### src/rtl/bus_width_increase.sv
// Narrow-to-wide packer: N input beats (or fewer, closed by input_last) form one output word.
// Latency 1 from completing beat to output_valid; output register holds while !output_ready.
module bus_width_increase #(
    parameter int SIZE_IN       = 8,
    parameter int SIZE_OUT      = 32,
    parameter bit LITTLE_ENDIAN = 1'b1
) (
    input  logic                                     clk,
    input  logic                                     reset,
    output logic                                     input_ready,
    input  logic                                     input_valid,
    input  logic [SIZE_IN-1:0]                       input_data,
    input  logic                                     input_last,
    input  logic                                     output_ready,
    output logic                                     output_valid,
    output logic [SIZE_OUT-1:0]                      output_data,
    output logic [$clog2(SIZE_OUT/SIZE_IN+1)-1:0]    output_count
);
    localparam int N  = SIZE_OUT / SIZE_IN;
    localparam int CW = $clog2(N + 1);
    localparam int AW = (N > 1) ? $clog2(N) : 1;

    generate
        if ((SIZE_OUT % SIZE_IN) != 0 || N < 2) begin : g_bad_params
            $error("bus_width_increase: SIZE_OUT must be a multiple of SIZE_IN with ratio >= 2");
        end
    endgenerate

    logic [AW-1:0]       asm_cnt;
    logic [SIZE_OUT-1:0] asm_buf;
    logic [SIZE_OUT-1:0] merged;
    logic [AW-1:0]       chunk_idx;
    logic                slot_free;
    logic                completing;
    logic                accept;

    assign slot_free   = !output_valid || output_ready;
    assign completing  = input_last || (asm_cnt == AW'(N - 1));
    // A non-completing beat only touches the assembly buffer, so it never waits on the consumer.
    assign input_ready = slot_free || !completing;
    assign accept      = input_valid && input_ready;
    assign chunk_idx   = LITTLE_ENDIAN ? asm_cnt : (AW'(N - 1) - asm_cnt);

    always_comb begin
        merged = asm_buf;
        for (int i = 0; i < N; i++) begin
            if (chunk_idx == AW'(i)) begin
                merged[i*SIZE_IN +: SIZE_IN] = input_data;
            end
        end
    end

    always_ff @(posedge clk) begin
        if (reset) begin
            asm_cnt      <= '0;
            asm_buf      <= '0;
            output_valid <= 1'b0;
            output_data  <= '0;
            output_count <= '0;
        end else begin
            if (output_valid && output_ready) begin
                output_valid <= 1'b0;
            end
            if (accept) begin
                if (completing) begin
                    // Loading here overrides the drain above, so back-to-back words have no bubble.
                    output_valid <= 1'b1;
                    output_data  <= merged;
                    output_count <= CW'(asm_cnt) + CW'(1);
                    asm_cnt      <= '0;
                    asm_buf      <= '0;
                end else begin
                    asm_buf <= merged;
                    asm_cnt <= asm_cnt + AW'(1);
                end
            end
        end
    end
endmodule
### config.mk
export PLATFORM = asap7
export DESIGN_NAME = bus_width_increase
export DESIGN_NICKNAME = d
export VERILOG_FILES = /design/src/rtl/bus_width_increase.sv
export SDC_FILE = /design/constraint.sdc
export NUM_CORES = 1
export LEC_CHECK = 0
export BUFFER_PORTS_ARGS = -buffer_cell BUFx2_ASAP7_75t_R
export CORE_AREA = 1 1 10.6 10.8
export CORNER = TC
export DETAILED_ROUTE_END_ITERATION = 12
export DIE_AREA = 0 0 11.6 11.8
export HOLD_SLACK_MARGIN = 10.0
export PLACE_DENSITY = 0.76
export SLEW_MARGIN = 20
export SYNTH_ARGS = -nofsm -noshare
export SYNTH_HDL_FRONTEND = slang
export SYNTH_SLANG_ARGS = --single-unit
### constraint.sdc
# times in ps, capacitances in fF
create_clock -name clk -period 246 [get_ports clk]
set_clock_uncertainty 15 [all_clocks]
set_input_delay 36.9 -clock clk [delete_from_list [all_inputs] [get_ports clk]]
set_output_delay 36.9 -clock clk [all_outputs]
set_load 1 [all_outputs]
* Yosys cells after proc, flatten, opt, wreduce, memory -nomap -nowiden
Index checks and enable logic that the tools add are counted.
** Word-level totals
- Memories kept :: 0
- Bits in writable memories :: 0
- Input port bits :: 13
- Latch bits :: 0
- Register bits after elaboration :: 70
- Output and inout port bits :: 37
- Logic and storage cells :: 28
- ROM bits :: 0
** Operators by class
- Mux-type cells :: 9
- Shifts and indexed selects :: 0
- Bitwise logic cells :: 0
- Equal/unequal tests :: 3
- Order comparisons :: 0
- Reductions and logical operators :: 9
- Add/subtract/negate cells :: 2
- Divide/modulo/power cells :: 0
- $mul :: 0
** Operator list (number)
- two-way mux 32 bit :: 1
- two-way mux 8 bit :: 4
- == test 2 bit, second input constant :: 2
- adder 2 x 1 -> 3 bit, second input constant :: 1
- logical OR 1 bit :: 3
- two-way mux 1 bit :: 3
- adder 2 x 1 -> 2 bit, second input constant :: 1
- == test 2 x 1 -> 1 bit, second input constant :: 1
- logical AND 1 bit :: 2
- logical NOT 1 bit :: 2
- logical NOT 2 bit :: 1
- two-way mux 2 bit :: 1
- AND reduction 2 bit :: 1

* Logic depth before layout (Yosys ltp)
Gate-level depths: netlist of the first run.
- Word-level depth :: 6
- Depth in mapped cells :: 7
- Gate-level depth less buffers :: 5

* Worst setup path after synthesis of the first run
No wires, ideal clock.
- Path kind :: reg-to-reg
- Start point :: reg asm_cnt[1]
- End point :: reg output_data[6]
- Slack :: 3.7 ps
- Data arrival time :: 206.9 ps
- Period minus slack after synthesis :: 242.3 ps
- Data required time :: 210.6 ps
- Setup time :: 20.4 ps
- Cell stages (with the launch flop) :: 6
- Buffers on the path :: 1
- Cell sequence :: DFFHQNx1 -> AND2x2 -> BUFx2 -> NAND2x1 -> OA211x2 -> AOI211x1
** Between the ends
- Cells in the longest elaborated chain, start to end :: 6
- Elaborated cells on any way between the ends :: 8
- Classes of those cells :: eq/ne (1); mux (1); reduce/logical (6)
** Ends and longest elaborated chain
- start: declaration :: RTL line 29 : logic [AW-1:0] asm_cnt;
- start signal: assignment :: RTL line 74 : asm_cnt <= asm_cnt + AW'(1);
- == test 2 bit :: RTL line 38 : assign completing = input_last || (asm_cnt == AW'(N - 1));
- logical OR 1 bit :: RTL line 38
- logical NOT 1 bit :: RTL line 40 : assign input_ready = slot_free || !completing;
- logical OR 1 bit :: RTL line 40
- logical AND 1 bit :: RTL line 41 : assign accept = input_valid && input_ready;
- AND reduction 2 bit (no source line)
- end signal: assignment :: RTL line 68 : output_data <= merged;
- end: declaration :: RTL line 16 : output logic [SIZE_OUT-1:0] output_data,
Several ways; a longest one is shown, not always the timed one.
A chain may end at the register's enable or synchronous reset.

* Final worst setup path of the first run
- Start point :: reg asm_cnt[1]
- End point :: out input_ready
** Between the ends
- Cells in the longest elaborated chain, start to end :: 4
** Ends and longest elaborated chain
- == test 2 bit :: RTL line 38
- logical OR 1 bit :: RTL line 38
- logical NOT 1 bit :: RTL line 40
- logical OR 1 bit :: RTL line 40
- end: declaration :: RTL line 10 : output logic input_ready,
No other way between the ends.

==> results of run 1 <==
## sequential cells by signal, summed over array words and instances (netlist names)
name and count:
asm_buf 32, output_data 32, output_count 3, asm_cnt 2, output_valid 1
## layer usage
layer,GRT usage,up-vias,wire length [um]
M1,-,1306,-
M2,0.190,1768,336
M3,0.172,241,451
M4,0.0218,41,101
M5,0.0328,0,37
M6,0,0,0
M7,0,-,0
## worst min path at each step
stage | startpoint | endpoint | slack (ps)
after floorplan | input_data[0] | asm_buf[0] | 29
after global placement | asm_buf[27] | asm_buf[27] | 38
after detailed placement | asm_buf[26] | asm_buf[26] | 39
after CTS | reset | output_data[7] | 15
after global routing | reset | output_data[6] | 13
final | reset | output_data[7] | 15
## cell usage in the layout (no fill, tap or decap), types with 2 or more instances in the layout
| master | synthesis | routed |
|---|---|---|
| BUFx6f | 5 | 13 |
| NAND2x2 | 2 | 4 |
| AND3x1 | 3 | 3 |
| BUFx3 | 0 | 12 |
| OA21x2 | 8 | 8 |
| OR3x2 | 2 | 2 |
| AO32x1 | 25 | 25 |
| BUFx2 | 17 | 80 |
| DFFHQNx1 | 70 | 70 |
| AOI21x1 | 2 | 2 |
| OA211x2 | 33 | 33 |
| NOR2x2 | 1 | 2 |
| INVx1 | 73 | 71 |
| INVx5 | 0 | 2 |
| INVx3 | 0 | 2 |
| BUFx10 | 0 | 3 |
| AND2x2 | 3 | 2 |
| AO21x1 | 16 | 16 |
| NOR2x1 | 10 | 9 |
| NAND2x1 | 20 | 18 |
| AOI211x1 | 33 | 33 |
## cell type report
type	count	area, um^2
fill	480	37.1
timing repair buffer	97	8.24
clock buffer	13	1.71
clock inverter	3	0.525
tap	72	2.10
inverter	74	3.31
multi-input combinational	162	19.5
sequential	70	20.4
## worst max-delay path, stage by stage, from the launching register on
cell and delay (ps):
DFFHQNx1 69, NOR2x2 19, OA21x2 31, INVx3 10
BUFx6f 15
## per-stage QoR
step                      power (mW)  TNS [ps]  hold WS [ps]  utilization  setup slack, ps
after detailed placement       0.467         0          38.7        0.540             3.82
after global placement         0.466         0          38.5        0.540             7.12
after floorplan                0.439         0          28.9            -             3.71
after CTS                      0.728     -65.3          14.6        0.592            -17.0
after global routing           0.748      -201          13.1        0.601            -25.4
final                          0.730      -126          15.1        0.601            -15.9
## where the power goes
part,internal (mW),switching [mW],leakage [nW]
clock,0.136,0.129,2.65
sequential,0.352,0.00940,15.5
combinational,0.0499,0.0542,30.8
total,0.538,0.192,48.9
## cell families (layout without fill, tap and decap cells)
kind of cell           after synthesis  in the layout  synth area share
AO/OA/AOI/OAI                      118            118             0.336
XOR/XNOR                             1              1           0.00357
AND/OR/NAND/NOR                     43             43            0.0890
flip-flops                          70             70             0.455
buffers and inverters               96            187             0.116
## repair_timing
| item | 4_1_cts | 5_1_grt |
|---|---|---|
| setup buffers | 6 | 3 |
| hold buffers | 22 | 0 |
| gates resized for setup | 13 | 16 |
| pin swaps | 13 | 7 |
| endpoints found under the setup margin | 26 | 48 |
| gates cloned | 1 | 2 |
| hold endpoints to repair | 61 | 0 |
==> flow_summary.ini, run 1 <==
[clock_network]
clock-root-buffer = BUFx2
cts_buffers = 9
clock_latency_ps = 65
clock-sinks = 70
clk_pin_slew_worst_paths_ps = 39
cts_buffer_depth = 2
cts_tree = done
cts-htree-levels = 3

[timing]
hold_violations = 0
setup_violations = 14
period_minus_slack_ps = 262
finalWorstSetupSlack_ps = -15.9
rsz0062_at_grt = true
relSlewSlack = 0.756
max_freq_ghz = 3.82
tightest_slew_ps = 78.1
fin_crit_sh = 1.06
slew_violations = 0

[drt]
wl_per_cell_um = 1.88
dr_total_vias = 3356
wl_um = 925
dr.first_iter.drc_count = 110
viasPerCell = 6.84
dr.pass1.iters = 4
remaining_drc_errors = 0
postRouteAntennaNets = 0

[floorplanning]
die_h_um = 11.8
die_area_um2 = 137
initial_core_util = 0.483
die_w_um = 11.6
core.rowCount = 36
fp.coreArea_um2 = 92.9
pin_count = 50

[yosys]
async_reset_ff_frac = 0
syn_avg_cell_area_um2 = 0.137
synth_top_area_cell = DFFHQNx1
synth_common_cells = 73 x INVx1, 70 x DFFHQNx1, 33 x AOI211x1, 33 x OA211x2, 25 x AO32x1
synth.top_cell.area_share = 0.455
synth_area_leaders = DFFHQNx1 45%, AOI211x1 13%, OA211x2 8.6%
syn_area_um2 = 44.9
synthCells = 328
yosysMostFrequentCell = INVx1
synth-seq-cells = 70
synth-warning-count = 1
yosysUniqueCellTypes = 22
synth_flop_cell = DFFHQNx1
ys_seq_area_frac = 0.455
synthesis.nets = 341

[global_route]
grt_max_degree = 35
grt_pass1_vias = 3128
grt_remaining_overflow = 0
grt_usage = 0.0852
grt_pass1_wl_um = 1480

[finish]
area_growth_pct = 24.3
drive_gt1_frac = 0.406
nNetsFinal = 427
n_antenna_cell = 0
fin_area_um2 = 55.8
final_cells = 491

[critical_path]
endpoint_kind = output pin
endpoint = input_ready
cp-startpoint = asm_cnt[1]
reg2reg_depth = 6
cp-start-kind = flip-flop
r2r-start = asm_cnt[1]
crit_fanout = 4
worstSetupPathType = reg2out
required_ps = 194
crit_arrival_ps = 210
reg2reg_slack_ps = -13
r2r_end = asm_buf[1]

[status]
violations = negative setup slack
status = finished, violations left

[placement]
dpl-instance-area_um2 = 50.1
dp_hpwl_um = 594
gp_congestion = 0.545
portBuffers = 49
dp.cells = 442

[hold_path]
hold_path.class = in2reg
min_path_cells = 4

[power]
power.leakage_nw = 48.9
ir_worst_vdd_mv = 3.39
pwr_density_cell_mw_per_mm2 = 13100

[flow_run]
max_cap_violations = 0
(Power assumes the default switching activity.)
==> run 2, diff against run 1 <==
--- a/config.mk
+++ b/config.mk
@@ -8,10 +8,12 @@
 export BUFFER_PORTS_ARGS = -buffer_cell BUFx2_ASAP7_75t_R
 export CORE_AREA = 1 1 10.6 10.8
 export CORNER = TC
+export CTS_CLUSTER_DIAMETER = 30
 export DETAILED_ROUTE_END_ITERATION = 12
 export DIE_AREA = 0 0 11.6 11.8
 export HOLD_SLACK_MARGIN = 10.0
 export PLACE_DENSITY = 0.76
+export RECOVER_POWER = 50
 export SLEW_MARGIN = 20
 export SYNTH_ARGS = -nofsm -noshare
 export SYNTH_HDL_FRONTEND = slang
==> run 2 against run 1 <==
The flow still finishes with violations (negative setup slack). Maximum frequency about the same. Worst setup slack improved by 0.18 ps. Clock power about the same. Highest routed layer unchanged.
==> flow_summary.ini, run 2 (same netlist as run 1, synthesis figures left out) <==
[status]
status = finished, violations left
violations = negative setup slack

[drt]
viasPerCell = 6.78
postRouteAntennaNets = 0
dr.pass1.iters = 4
remaining_drc_errors = 0
wl_um = 925
wl_per_cell_um = 1.88
dr.first_iter.drc_count = 109
dr_total_vias = 3329

[clock_network]
cts_tree = done
cts-htree-levels = 3
clock-sinks = 70
clock_latency_ps = 65
clock-root-buffer = BUFx2
clk_pin_slew_worst_paths_ps = 39
cts_buffers = 9
cts_buffer_depth = 2

[global_route]
grt_usage = 0.0852
grt_pass1_vias = 3128
grt_remaining_overflow = 0
grt_pass1_wl_um = 1480
grt_max_degree = 35

[critical_path]
path_delay_family = flip-flops
cp.depth = 4
worst-path-buf-inv = 2
crit_chain = NOR2x2 > OA21x2 > INVx3 > BUFx6f
required_ps = 194
r2r-start = asm_cnt[1]
slowest_stage = DFFHQNx1
endpoint_kind = output pin
cpPeakStageDelay_ps = 69
crit_fanout = 4
worstSetupPathType = reg2out
endpoint = input_ready
cp-startpoint = asm_cnt[1]
cp-start-kind = flip-flop
crit_arrival_ps = 210
reg2reg_slack_ps = -13
reg2reg_depth = 6
r2r_end = asm_buf[1]

[floorplanning]
fp.coreArea_um2 = 92.9
die_h_um = 11.8
die_w_um = 11.6
pin_count = 50
core.rowCount = 36
initial_core_util = 0.483
die_area_um2 = 137

[hold_path]
hold_path.class = in2reg

[timing]
tightest_slew_ps = 77.2
rsz0062_at_grt = true
slew_violations = 0
hold_violations = 0
relSlewSlack = 0.759
fin_crit_sh = 1.06
finalWorstSetupSlack_ps = -15.8
max_freq_ghz = 3.82
setup_violations = 14
whs_ps = 15.2
period_minus_slack_ps = 262

[finish]
drive_gt1_frac = 0.406
seqCellArea_um2 = 20.4
fin_area_um2 = 55.8
multiInputGateArea_um2 = 19.5
n_antenna_cell = 0
reg_top3 = asm_buf (32), output_data (32), output_count (3)
nNetsFinal = 427
area_growth_pct = 24.3
mostFrequentLayoutCells = 81 x BUFx2, 71 x INVx1, 70 x DFFHQNx1, 33 x OA211x2, 33 x AOI211x1
final_common_cell = BUFx2
nFillCells = 481

[flow_run]
max_cap_violations = 0

[power]
clock_power_share = 0.362
power.leakage_nw = 48.9
pwr-share-seq = 0.495
switchingPower_mw = 0.192
combPwrFrac = 0.143
p_int_mw = 0.538
pwr_density_cell_mw_per_mm2 = 13100
sw_frac_of_total = 0.263
ir_worst_vdd_mv = 3.39

[placement]
gp_congestion = 0.545
dp_hpwl_um = 594
portBuffers = 49
dpl-instance-area_um2 = 50.1
[run 2: cell types whose count changed in the layout (fill, tap and decap cells not counted)]
cell / before / now
BUFx2: 80 / 81
BUFx3: 12 / 11
[run 2: cell type report]
type,count,area share
Clock inverter,3,0.00941
Tap cell,72,0.0376
Inverter,74,0.0593
Sequential cell,70,0.366
Timing Repair Buffer,97,0.147
Clock buffer,13,0.0306
Multi-Input combinational cell,162,0.350
[run 2: stage by stage]
step	total power [mW]	utilization	setup TNS, ps	setup slack (ps)	std cells
after floorplan	0.439	-	0	3.71	328
after global placement	0.466	0.540	0	7.12	442
after detailed placement	0.467	0.540	0	3.82	442
after CTS	0.728	0.592	-65.3	-17.0	487
after global routing	0.748	0.600	-231	-25.4	491
final	0.730	0.600	-124	-15.8	491
[run 2: power by group through the flow]
stage | clock (mW) | combinational, mW | sequential [mW]
CTS | 0.266 | 0.101 | 0.361
detailed placement | 0 | 0.0899 | 0.377
global placement | 0 | 0.0891 | 0.377
global route | 0.276 | 0.110 | 0.362
finish | 0.265 | 0.104 | 0.361
floorplan | 0 | 0.0639 | 0.375
[run 2: how the worst min path moves through the flow]
stage,to,slack (ps),from,cells after the start
final,output_data[7],15,reset,4
after global routing,output_data[6],13,reset,4
after CTS,output_data[7],15,reset,4
after detailed placement,asm_buf[26],39,asm_buf[26],1
after global placement,asm_buf[27],38,asm_buf[27],1
after floorplan,asm_buf[0],29,input_data[0],1
[run 2: worst min-delay path: stages]
cell and delay [ps]:
BUFx2 13, BUFx2 18, BUFx6f 30, AOI211x1 15
[run 2: routing by layer]
| metal | track usage | part of all wire | up-vias | wire length [um] |
|---|---|---|---|---|
| M3 | 0.172 | 0.49 | 235 | 453 |
| M6 | 0 | 0 | 0 | 0 |
| M2 | 0.190 | 0.36 | 1743 | 330 |
| M7 | 0 | 0 | - | 0 |
| M5 | 0.0328 | 0.041 | 0 | 38 |
| M4 | 0.0218 | 0.11 | 45 | 104 |
| M1 | - | - | 1306 | - |
[run 2: repair_timing]
action	4_1_cts	5_1_grt
hold buffers	22	0
endpoints found under the hold margin	61	0
pin swaps	13	7
gates resized for setup	13	16
endpoints found under the setup margin	26	48
gates cloned	1	2
setup buffers	6	3
==> run 3, diff against run 2 <==
--- a/config.mk
+++ b/config.mk
@@ -6,13 +6,15 @@
 export NUM_CORES = 1
 export LEC_CHECK = 0
 export BUFFER_PORTS_ARGS = -buffer_cell BUFx2_ASAP7_75t_R
-export CORE_AREA = 1 1 10.6 10.8
+export CELL_PAD_IN_SITES_DETAIL_PLACEMENT = 1
+export CELL_PAD_IN_SITES_GLOBAL_PLACEMENT = 2
+export CORE_AREA = 1 1 12.6 12.8
 export CORNER = TC
 export CTS_CLUSTER_DIAMETER = 30
 export DETAILED_ROUTE_END_ITERATION = 12
-export DIE_AREA = 0 0 11.6 11.8
-export HOLD_SLACK_MARGIN = 10.0
-export PLACE_DENSITY = 0.76
+export DIE_AREA = 0 0 13.6 13.8
+export HOLD_SLACK_MARGIN = 15.0
+export PLACE_DENSITY = 0.78
 export RECOVER_POWER = 50
 export SLEW_MARGIN = 20
 export SYNTH_ARGS = -nofsm -noshare
==> run 3 against run 2 <==
The run still ends with negative setup slack unresolved. Non-clock buffer count decreased by 1. Final area fell by 0.86%. Global-route usage fell by 1.6 points. Critical path type is now reg2reg. Largest cell class unchanged. Highest routed layer unchanged.
==> flow_summary.ini, run 3 (same netlist as run 1, synthesis figures left out) <==
[clock_network]
cts_buffer_depth = 2
clock_latency_ps = 64
clk_pin_slew_worst_paths_ps = 26
clock-sinks = 70
cts_tree = done
cts_buffers = 9
clock-root-buffer = BUFx4
cts-htree-levels = 3

[drt]
wl_per_cell_um = 2.03
remaining_drc_errors = 0
dr.first_iter.drc_count = 101
viasPerCell = 6.48
wl_um = 1020
dr_total_vias = 3266
postRouteAntennaNets = 0
dr.pass1.iters = 4

[critical_path]
worstSetupPathType = reg2reg
endpoint_kind = flip-flop
crit_chain = BUFx3 > BUFx6f > XOR2x2 > AND3x1 > OR3x2 > AO32x1
cpPeakStageDelay_ps = 66
r2r-start = asm_cnt[1]
crit_arrival_ps = 302
slowest_stage = DFFHQNx1
crit_fanout = 8
cp-start-kind = flip-flop
cp-startpoint = asm_cnt[1]
path_delay_family = flip-flops
required_ps = 290
worst-path-buf-inv = 2

[timing]
relSlewSlack = 0.763
fin_crit_sh = 1.05
slew_violations = 0
rsz0062_at_grt = true
finalSetupTns_ps = -271
tightest_slew_ps = 75.8
period_minus_slack_ps = 259
whs_ps = 21.3
finalWorstSetupSlack_ps = -12.9
setup_violations = 44
max_freq_ghz = 3.86
hold_violations = 0

[power]
pwr_density_cell_mw_per_mm2 = 12600
ir_worst_vdd_mv = 4.05
finalPower_mw = 0.694
power.leakage_nw = 47.6

[flow_run]
max_cap_violations = 0

[placement]
gp_congestion = 0.518
dp.cells = 459
dpl-instance-area_um2 = 50.9
dp_hpwl_um = 684
portBuffers = 49
place_ws_ps = -9.84

[hold_path]
hold_path.class = in2reg
min_from = output_ready

[status]
status = finished, violations left
violations = negative setup slack

[floorplanning]
die_h_um = 13.8
initial_core_util = 0.335
core.rowCount = 43
die_w_um = 13.6
pin_count = 50
die_area_um2 = 188
fp.coreArea_um2 = 134

[finish]
final_common_cell = INVx1
n_antenna_cell = 0
final_cells = 504
nFillCells = 810
fin_area_um2 = 55.3
finalCoreUtilization = 0.412
area_growth_pct = 23.2
drive_gt1_frac = 0.400
reg_top3 = asm_buf (32), output_data (32), output_count (3)
nNetsFinal = 426
mostFrequentLayoutCells = 72 x INVx1, 71 x BUFx2, 70 x DFFHQNx1, 33 x OA211x2, 33 x AOI211x1

[global_route]
grt_pass1_wl_um = 1630
grt_pass1_vias = 3236
grt_remaining_overflow = 0
grt_usage = 0.0696
grt_max_degree = 35
-- run 3: cell count changes in the layout (fill, tap and decap cells not counted), sizes merged --
cell	change
CKINVDC	-1
BUF	-4
INV	+4
-- run 3: worst reg2reg max path, stage by stage (launching register included) --
cell      delay (ps)
DFFHQNx1          66
BUFx3             30
BUFx6f            18
XOR2x2            27
AND3x1            18
OR3x2             45
AO32x1            35
-- run 3: routing by layer --
layer / up-vias / routed length (um) / share of wire / global-route usage
M1: 1304 / - / - / -
M5: 0 / 37 / 0.036 / 0.0252
M2: 1782 / 423 / 0.41 / 0.157
M4: 40 / 57 / 0.056 / 0.0186
M7: - / 0 / 0 / 0
M3: 140 / 505 / 0.49 / 0.140
M6: 0 / 0 / 0 / 0
-- run 3: final cells by class --
cell class | instances | area, um^2 | area share
clock buffers | 10 | 1.12 | 0.0203
clock inverters | 6 | 0.539 | 0.00975
inverters | 74 | 3.28 | 0.0593
multi-input cells | 162 | 19.5 | 0.352
flip-flops and latches | 70 | 20.4 | 0.369
well taps | 86 | 2.51 | 0.0453
repair buffers | 96 | 7.95 | 0.144
-- run 3: timing repair --
item | in CTS | in global routing
setup buffers | 8 | 1
cloned | 1 | 0
resized for setup | 11 | 0
hold buffers | 21 | 0
pin swaps | 10 | 4
setup endpoints to repair | 49 | 49
endpoints found under the hold margin | 61 | 0
-- run 3: worst paths after layout --
path                        to  slack [ps]  cells past startpoint
setup / recovery    asm_buf[5]         -13                      6
hold / removal    output_valid          21                      5
setup reg to reg    asm_buf[5]         -13                      6
hold reg to reg    asm_buf[29]          39                      1
-- run 3: power by group --
group | internal [mW] | switching (mW)
Sequential | 0.353 | 0.00931
Clock | 0.0957 | 0.134
Combinational | 0.0485 | 0.0540
